$ cat src/rtl/sha256_pkg.sv
// sha256_pkg
// Shared types and constants for the SHA-256 message padder.
//   state_e      : padder FSM states
//   ADDR_START   : register address of the hash core's start register
//   START_FIRST  : start code for a message's first block (load initial hash value)
//   START_CHAIN  : start code for every later block (chain from previous digest)
//   PAD_BYTE     : the single 1-bit marker byte that follows the message
package sha256_pkg;

   typedef enum logic [2:0] {FILL, PAD, EMIT, WAIT, ZERO} state_e;

   localparam logic [4:0]  ADDR_START  = 5'd16;
   localparam logic [31:0] START_FIRST = 32'hFFFF_FFFF;
   localparam logic [31:0] START_CHAIN = 32'hFFFF_FFFE;
   localparam logic [7:0]  PAD_BYTE    = 8'h80;
   localparam logic [31:0] PAD_WORD    = {PAD_BYTE, 24'h00_0000};

endpackage

$ cat src/rtl/sha256_pad_word.sv
// sha256_pad_word
// Combinational shaping of the final message word: keeps the first nbytes
// bytes, drops the rest, and inserts the 0x80 marker right after them.
//   data   in  32  final message word, first byte in [31:24]
//   nbytes in   3  valid bytes, 0..4 (values above 4 behave as 4)
//   word   out 32  masked word with the marker inserted (or data unchanged)
//   spill  out  1  marker does not fit; it belongs at byte 0 of the next word
module sha256_pad_word
   import sha256_pkg::*;
(
   input  logic [31:0] data,
   input  logic [2:0]  nbytes,
   output logic [31:0] word,
   output logic        spill
);

   always_comb begin
      word  = data;
      spill = 1'b0;
      case (nbytes)
         3'd0:    word = {PAD_BYTE, 24'h00_0000};
         3'd1:    word = {data[31:24], PAD_BYTE, 16'h0000};
         3'd2:    word = {data[31:16], PAD_BYTE, 8'h00};
         3'd3:    word = {data[31:8], PAD_BYTE};
         default: spill = 1'b1;
      endcase
   end

endmodule

$ cat src/rtl/sha256_padder.sv
// sha256_padder
// Streams a big-endian word message in, applies SHA-256 padding and writes
// each 512-bit block to the hash core's register bus (addresses 0..15, then
// the start register at 16), waiting for hash_done between blocks.
//   clk        in   1  system clock
//   reset      in   1  asynchronous reset, active low
//   in_valid   in   1  input word valid
//   in_ready   out  1  word accepted this cycle when in_valid is also high
//   in_data    in  32  message bytes, first byte in [31:24]
//   in_last    in   1  final word of the message
//   in_nbytes  in   3  valid bytes in the final word (0..4, left-justified)
//   chipselect out  1  register-bus select
//   write      out  1  register-bus write strobe
//   address    out  5  0..15 data word, 16 start
//   writedata  out 32  block word or start code
//   hash_done  in   1  core finished hashing the last started block
//   msg_done   out  1  pulse when the final block of a message is hashed
//   busy       out  1  message in progress
//
// state | meaning
// FILL  | accepting message words into the block buffer
// PAD   | decide whether the length fits in this block
// EMIT  | 17 bus writes: words 0..15 then the start code
// WAIT  | waiting for hash_done from the core
// ZERO  | build the extra length-only block
module sha256_padder
   import sha256_pkg::*;
#(
   parameter int LEN_W = 32
)
(
   input  logic        clk,
   input  logic        reset,
   input  logic        in_valid,
   output logic        in_ready,
   input  logic [31:0] in_data,
   input  logic        in_last,
   input  logic [2:0]  in_nbytes,
   output logic        chipselect,
   output logic        write,
   output logic [4:0]  address,
   output logic [31:0] writedata,
   input  logic        hash_done,
   output logic        msg_done,
   output logic        busy
);

   state_e             state_q, state_d;
   logic [31:0]        blk_q [16];
   logic [31:0]        blk_d [16];
   logic [3:0]         wcnt_q, wcnt_d;
   logic [LEN_W-1:0]   bytecnt_q, bytecnt_d;
   logic [4:0]         ptr_q, ptr_d;
   logic               first_q, first_d;
   logic               final_q, final_d;
   logic               pend_q, pend_d;
   logic               carry_q, carry_d;
   logic               in_ready_q, in_ready_d;
   logic               cs_q, cs_d;
   logic [4:0]         address_q, address_d;
   logic [31:0]        writedata_q, writedata_d;
   logic               msg_done_q, msg_done_d;
   logic               busy_q, busy_d;

   logic [31:0]        pad_word;
   logic               pad_spill;
   logic [2:0]         nb_add;
   logic [63:0]        len64;
   logic               take;

   sha256_pad_word u_pad_word (
      .data   (in_data),
      .nbytes (in_nbytes),
      .word   (pad_word),
      .spill  (pad_spill)
   );

   assign take   = in_valid & in_ready_q;
   assign nb_add = (in_nbytes > 3'd4) ? 3'd4 : in_nbytes;
   assign len64  = 64'(bytecnt_q) << 3;

   always_comb begin
      state_d    = state_q;
      blk_d      = blk_q;
      wcnt_d     = wcnt_q;
      bytecnt_d  = bytecnt_q;
      ptr_d      = ptr_q;
      first_d    = first_q;
      final_d    = final_q;
      pend_d     = pend_q;
      carry_d    = carry_q;
      msg_done_d = 1'b0;
      busy_d     = busy_q;

      case (state_q)
         FILL: begin
            if (take) begin
               busy_d = 1'b1;
               if (!in_last) begin
                  blk_d[wcnt_q] = in_data;
                  wcnt_d        = wcnt_q + 4'd1;
                  bytecnt_d     = bytecnt_q + LEN_W'(4);
                  if (wcnt_q == 4'd15) begin
                     final_d = 1'b0;
                     state_d = EMIT;
                  end
               end else begin
                  blk_d[wcnt_q] = pad_word;
                  bytecnt_d     = bytecnt_q + LEN_W'(nb_add);
                  ptr_d         = {1'b0, wcnt_q} + {4'd0, pad_spill};
                  // A full last word in slot 15 pushes the marker into the
                  // next block; ZERO re-creates it there.
                  if (pad_spill && wcnt_q != 4'd15) begin
                     blk_d[wcnt_q + 4'd1] = PAD_WORD;
                  end
                  state_d = PAD;
               end
            end
         end
         PAD: begin
            if (ptr_q <= 5'd13) begin
               blk_d[14] = len64[63:32];
               blk_d[15] = len64[31:0];
               final_d   = 1'b1;
            end else begin
               final_d = 1'b0;
               pend_d  = 1'b1;
               carry_d = (ptr_q == 5'd16);
            end
            state_d = EMIT;
         end
         EMIT: begin
            if (address_q == ADDR_START) begin
               state_d = WAIT;
            end
         end
         WAIT: begin
            if (hash_done) begin
               for (int i = 0; i < 16; i++) begin
                  blk_d[i] = '0;
               end
               first_d = 1'b0;
               wcnt_d  = '0;
               if (pend_q) begin
                  state_d = ZERO;
               end else begin
                  state_d = FILL;
                  if (final_q) begin
                     msg_done_d = 1'b1;
                     busy_d     = 1'b0;
                     first_d    = 1'b1;
                     bytecnt_d  = '0;
                  end
               end
            end
         end
         ZERO: begin
            blk_d[0]  = carry_q ? PAD_WORD : 32'h0;
            blk_d[14] = len64[63:32];
            blk_d[15] = len64[31:0];
            final_d   = 1'b1;
            pend_d    = 1'b0;
            carry_d   = 1'b0;
            state_d   = EMIT;
         end
         default: state_d = FILL;
      endcase

      // Bus outputs are registered, so they are computed from the next state;
      // the first write of a block therefore reads the buffer's next value.
      in_ready_d  = (state_d == FILL);
      cs_d        = 1'b0;
      address_d   = '0;
      writedata_d = '0;
      if (state_d == EMIT) begin
         cs_d = 1'b1;
         if (state_q != EMIT) begin
            address_d   = 5'd0;
            writedata_d = blk_d[0];
         end else if (address_q == 5'd15) begin
            address_d   = ADDR_START;
            writedata_d = first_q ? START_FIRST : START_CHAIN;
         end else begin
            address_d   = address_q + 5'd1;
            writedata_d = blk_q[address_q[3:0] + 4'd1];
         end
      end
   end

   always_ff @(posedge clk or negedge reset) begin
      if (!reset) begin
         state_q     <= FILL;
         for (int i = 0; i < 16; i++) begin
            blk_q[i] <= '0;
         end
         wcnt_q      <= '0;
         bytecnt_q   <= '0;
         ptr_q       <= '0;
         first_q     <= 1'b1;
         final_q     <= 1'b0;
         pend_q      <= 1'b0;
         carry_q     <= 1'b0;
         in_ready_q  <= 1'b1;
         cs_q        <= 1'b0;
         address_q   <= '0;
         writedata_q <= '0;
         msg_done_q  <= 1'b0;
         busy_q      <= 1'b0;
      end else begin
         state_q     <= state_d;
         blk_q       <= blk_d;
         wcnt_q      <= wcnt_d;
         bytecnt_q   <= bytecnt_d;
         ptr_q       <= ptr_d;
         first_q     <= first_d;
         final_q     <= final_d;
         pend_q      <= pend_d;
         carry_q     <= carry_d;
         in_ready_q  <= in_ready_d;
         cs_q        <= cs_d;
         address_q   <= address_d;
         writedata_q <= writedata_d;
         msg_done_q  <= msg_done_d;
         busy_q      <= busy_d;
      end
   end

   assign in_ready   = in_ready_q;
   assign chipselect = cs_q;
   assign write      = cs_q;
   assign address    = address_q;
   assign writedata  = writedata_q;
   assign msg_done   = msg_done_q;
   assign busy       = busy_q;

endmodule

$ cat config.mk
export PLATFORM = asap7
export DESIGN_NAME = sha256_padder
export DESIGN_NICKNAME = d
export VERILOG_FILES = /design/src/rtl/sha256_pkg.sv /design/src/rtl/sha256_pad_word.sv /design/src/rtl/sha256_padder.sv
export SDC_FILE = /design/constraint.sdc
export NUM_CORES = 2
export LEC_CHECK = 0
export CORE_UTILIZATION = 55
export CORNER = BC
export CTS_CLUSTER_DIAMETER = 10
export CTS_CLUSTER_SIZE = 12
export DETAILED_ROUTE_END_ITERATION = 6
export DONT_BUFFER_PORTS = 1
export GPL_TIMING_DRIVEN = 0
export PLACE_DENSITY_LB_ADDON = 0.15
export SETUP_SLACK_MARGIN = 15.0
export SYNTH_ARGS = -nofsm -noshare
export SYNTH_HDL_FRONTEND = slang
export SYNTH_SLANG_ARGS = --single-unit
$ cat constraint.sdc
# times in ps, capacitances in fF
create_clock -name clk -period 377 [get_ports clk]
set_clock_uncertainty 10 [all_clocks]
set_input_delay 75.4 -clock clk [delete_from_list [all_inputs] [get_ports clk]]
set_output_delay 75.4 -clock clk [all_outputs]
set_load 5 [all_outputs]
# After elaboration in Yosys (flattened, before gate mapping)
# Index checks and enable logic that the tools add are counted.
dict set report op_classes {
  n_reduce_logical 20
  addsub 6
  n_eq_ne 22
  muxes 64
  order_cmp 7
  bitwise_logic 7
}
# cell count
set op_table {}
lappend op_table {{$mux 512} 4}
lappend op_table {{$bwmux 512} 2}
lappend op_table {{$pmux 416 s2} 1}
lappend op_table {{$and 496x496->496} 1}
lappend op_table {{$not 496->496} 1}
lappend op_table {{$mux 32} 13}
lappend op_table {{$demux 32 s4} 2}
lappend op_table {{$pmux 64 s4} 1}
lappend op_table {{$bmux 32 s4} 1}
lappend op_table {{$pmux 32 s4} 1}
lappend op_table {{$pmux 32 s3} 1}
lappend op_table {{$mux 64} 1}
lappend op_table {{$pmux 32 s2} 1}
lappend op_table {{$add 32x3->32} 1}
lappend op_table {{$add 32x3->32 const B} 1}
lappend op_table {{$mux 3} 7}
lappend op_table {{$mux 1} 17}
lappend op_table {{$ne 2x2->1 const B} 8}
lappend op_table {{$or 16x16->16} 1}
lappend op_table {{$eq 3x2->1 const B} 5}
lappend op_table {{$ge 5x5->1 const B} 3}
lappend op_table {{$mux 5} 3}
lappend op_table {{$not 4->5} 3}
lappend op_table {{$mux 4} 3}
lappend op_table {{other kinds (29)} 44}
dict set report word_totals {
  reg_bits 601
  output_inout_bits 42
  input_bits 40
}

# Depth between registers and ports, before layout
dict set report depth {
  depth_word 14
  depth_mapped 10
  mapped_depth_nobuf 6
}

# By module
# From an unflattened synthesis, not the netlist that was laid out.
dict set report hier_totals {
  hier_cells 3143
  hier_area_um2 480.149
}
# module cells_each area_per_inst_um2 n_inst
set by_module_without_submodules {}
lappend by_module_without_submodules {sha256_padder 3099 476.095 1}
lappend by_module_without_submodules {sha256_pad_word 44 4.053 1}

# Worst setup path before layout
# Ideal clock, no wire load.
dict set report synth_path {
  path_type {input-to-reg}
  startpoint {input port in_valid}
  endpoint {register bytecnt_q[24]}
  t_required_ps 361.7
  path_slack_ps 111.2
  stages 9
  t_arrival_ps 250.5
  path_cell_list {BUFx2 INVx1 OR4x1 BUFx6f OR3x1 OR4x1 BUFx6f OA211x2 AO21x2}
}
dict set report synth_between {
  elab_chain_cells 3
}
# item line_no
set synth_lines {}
lappend synth_lines {{start, declared} sha256_padder.sv:34} ;# input logic in_valid,
lappend synth_lines {{$and 1x1->1} sha256_padder.sv:78} ;# assign take = in_valid & in_ready_q;
lappend synth_lines {{$ne 2x2->1 (no source line)} --}
lappend synth_lines {{$reduce_and 5->1 (no source line)} --}
lappend synth_lines {{end signal, assigned} sha256_padder.sv:213} ;# bytecnt_q <= bytecnt_d;
lappend synth_lines {{end, declared} sha256_padder.sv:52} ;# logic [LEN_W-1:0] bytecnt_q, bytecnt_d;
# Every way passes these cells.
# A chain may end at the register's enable or synchronous reset.

# Final worst setup path
dict set report layout_path {
  startpoint {register address_q[0] (netlist: address[0])}
  endpoint {output port address[0]}
}
# item line_no
set layout_lines {}
lappend layout_lines {{start, declared} sha256_padder.sv:60} ;# logic [4:0] address_q, address_d;
lappend layout_lines {{start signal, assigned} sha256_padder.sv:221} ;# address_q <= address_d;
lappend layout_lines {{end, declared} sha256_padder.sv:41} ;# output logic [4:0] address,
# No word-level cell between the ends.

==> flow_summary.json <==
{
  "status": "completed",
  "die_h_um": 34.1,
  "synth.distinct_cells": 51,
  "drtAntennaViolNets": 0,
  "vias_per_cell": 9.68,
  "vias": 49000,
  "drv_cap": 0,
  "stdcell_count": 5061,
  "grt_pass1_wl_mm": 28.4,
  "gr-total-overflow": 0,
  "ys_seq_elements": 601,
  "wl_m3_mm": 9.60,
  "detail_route.wl_per_cell_um": 4.18,
  "ios": 82,
  "synth_compound_area_share_pct": 32.8,
  "arrival_ps": 258,
  "rows": 118,
  "crit_type": "flop to output pin",
  "multi_input_area_um2": 288,
  "period_minus_slack_ps": 343,
  "yosys_warnings": 1,
  "critPathCaptureType": "output pin",
  "critPathLaunchType": "flop",
  "tightest_slew_ps": 282,
  "power.leakage_nw": 315,
  "core_area_um2": 1020,
  "syn_avg_cell_area_um2": 0.139,
  "ir_worst_vdd_mv": 8.15,
  "portBuffers": 0,
  "firstDrtPassIters": 5,
  "cts_tree": "built",
  "finalNetCount": 4803,
  "synth_xor_area_share_pct": 0.311,
  "synth_comb_area_leader": "compound AO/OA/AOI/OAI gates",
  "crit_top_cell": "BUFx2",
  "grt_pass1_vias": 39500,
  "post_dp_cell_area_um2": 604,
  "clk_root_buffer_cell": "BUFx8",
  "grt_max_degree": 204,
  "die_area_um2": 1160,
  "design_area_um2": 624,
  "fin_util_pct": 61.1,
  "drc": 0,
  "synth-simple-area-share_pct": 17.7,
  "cts_resized": 0,
  "cts_buffers": 56,
  "period_share_pct": 91.0,
  "relSlewSlack_pct": 11.7,
  "min_path_type": "input port to flop",
  "finalHoldViolCount": 0,
  "syn2layout_area_growth_pct": 10.0,
  "clock_latency_ps": 87,
  "grt_usage_pct": 21.1,
  "syn-cell-area_um2": 568,
  "powerDensity_nw_per_um2": 17200,
  "initial_core_util_pct": 55.5,
  "clock_path_buffers": 3,
  "diodes": 0,
  "cts_hold_buf": 11,
  "clkTransAtPathRegs_ps": 10,
  "cts_sinks": 601,
  "crit_chain": "INVx1 -> BUFx2 -> BUFx2",
  "netlist_instances": 4086,
  "final_layout_size_suffix_gt1_share_pct": 24.7,
  "dp.cells": 4986,
  "slowest_delay_ps": 66,
  "wirelength_mm": 21.1,
  "first_iter_violations": 1946,
  "gp_congestion": 0.677,
  "rsz0062_at_grt": "no",
  "setup_viol": 0,
  "wl_m2_mm": 5.69,
  "die_x_um": 34.1,
  "final.setup.tns_ps": 0,
  "drv_slew": 0,
  "slowest_stage": "DFFASRHQNx1",
  "postCtsSetupBuffers": 0,
  "power_mw": 10.7,
  "num-fill-cells": 5663,
  "synth_fa_ha_area_share_pct": 0,
  "m4_length_mm": 4.64,
  "critPathMaxFanout": 10,
  "dpl.hpwl_mm": 16.1,
  "ff_latch_area_um2": 228,
  "max_freq_mhz": 2910,
  "ys_seq_area_share_pct": 40.1,
  "crit_required_ps": 292,
  "cts.htree.levels": 2
}
synth_stat cells (all sizes together):
library cell | instances | area [um2]
AND2 | 103 | 9.30
AND3 | 86 | 7.54
AND4 | 22 | 2.26
AND5 | 1 | 0.117
AO21 | 326 | 28.6
AO211 | 1 | 0.233
AO22 | 30 | 3.94
AO221 | 121 | 17.6
AO31 | 1 | 0.233
AO32 | 90 | 10.5
AOI21 | 22 | 2.57
AOI211 | 1 | 0.175
AOI22 | 216 | 31.5
AOI221 | 1 | 0.204
BUF | 424 | 34.7
DFFASRHQN | 601 | 228
INV | 382 | 16.8
NAND2 | 573 | 50.4
NAND3 | 4 | 0.642
NOR2 | 45 | 4.05
NOR3 | 5 | 0.802
OA21 | 166 | 16.9
OA211 | 308 | 35.9
OA22 | 15 | 2.19
OA221 | 1 | 0.233
OA222 | 1 | 0.175
OA31 | 5 | 1.09
OAI21 | 58 | 6.77
OAI22 | 188 | 27.4
OR2 | 43 | 3.76
OR3 | 195 | 17.1
OR4 | 25 | 2.57
OR5 | 14 | 1.63
TIEHI | 1 | 0.0437
XNOR2 | 8 | 1.28
XOR2 | 3 | 0.481
report_power, final:
part / total [mW] / switching [mW] / leakage [nW] / internal (mW)
combinational: 5.62 / 3.39 / 235 / 2.23
clock: 2.31 / 0.965 / 18.0 / 1.35
sequential: 2.81 / 0.408 / 61.8 / 2.40
flip-flops by register name, indices dropped and copies added (netlist names):
name and count:
pend_q 1, chipselect 1, ptr_q 5, blk_q 512, msg_done 1, final_q 1
in_ready 1, address 5, wcnt_q 4, writedata 32, bytecnt_q 32, first_q 1
busy 1, state_q 3, carry_q 1
stage by stage:
stage	hold WS, ps	setup WS (ps)
after floorplan	26.5	111
after global placement	27.9	58.6
after detailed placement	28.0	56.9
after CTS	1.55	33.8
after global routing	6.06	26.7
final	8.54	33.8
cell families (layout without fill, tap and decap cells):
family          Yosys count  count (layout)
xor+xnor                 11              11
flops                   601             601
compound gates         1551            1551
other cells               1             601
simple gates           1116            1116
buf+inv                 806             885
path summary, 6_finish.rpt:
kind                             startpoint            end  slack, ps  depth (start not counted)
worst max-delay path             address[0]     address[0]         34                          3
worst min-delay path            in_data[30]     blk_q[510]          9                          3
worst max register to register   address[0]  writedata[23]         59                          8
min in group asynchronous             reset  bytecnt_q[24]         11                          3
max in group asynchronous             reset  writedata[14]         81                          6
worst min register to register   blk_q[271]     blk_q[271]         28                          1
routing by layer:
| layer | GRT usage [%] | vias to the layer above | part of all wire, % |
|---|---|---|---|
| M1 | - | 15400 | - |
| M2 | 46.9 | 26600 | 27 |
| M3 | 40.2 | 6205 | 45 |
| M4 | 10.9 | 709 | 22 |
| M5 | 6.55 | 65 | 5.1 |
| M6 | 0.467 | 6 | 0.48 |
| M7 | 0.340 | - | 0.18 |
layout make-up:
type                    instances  area share, %
plain buffers                 424           5.55
inverters                     382           2.69
clock inverters                 1         0.0514
flip-flops and latches        601           36.5
clock buffers                  59           2.85
multi-input cells            2678           46.2
well taps                     296           1.38
tie cells                     601           4.21
repair buffers                 19          0.612
placed cells by master (no fill, tap or decap), types with 22 or more instances in the layout:
cell / instances
INVx1: 379
BUFx16f: 53
AND3x1: 85
NOR2x1: 43
OR3x1: 193
AO32x1: 90
OR4x1: 24
OR2x2: 43
TIEHIx1: 601
BUFx6f: 25
OA211x2: 308
AOI21x1: 22
AOI22x1: 216
NAND2x1: 568
BUFx2: 332
OAI21x1: 58
OA21x2: 166
AO22x1: 30
BUFx3: 63
AO21x1: 320
OAI22x1: 188
AND2x2: 98
AO221x1: 121
DFFASRHQNx1: 601
worst max-delay path: cells and delay by family, from the launching register on:
| family | cells | cell delay, ps |
|---|---|---|
| buffers and inverters | 3 | 97 |
| DFF | 1 | 66 |
Power figures use the tool's default switching activity.
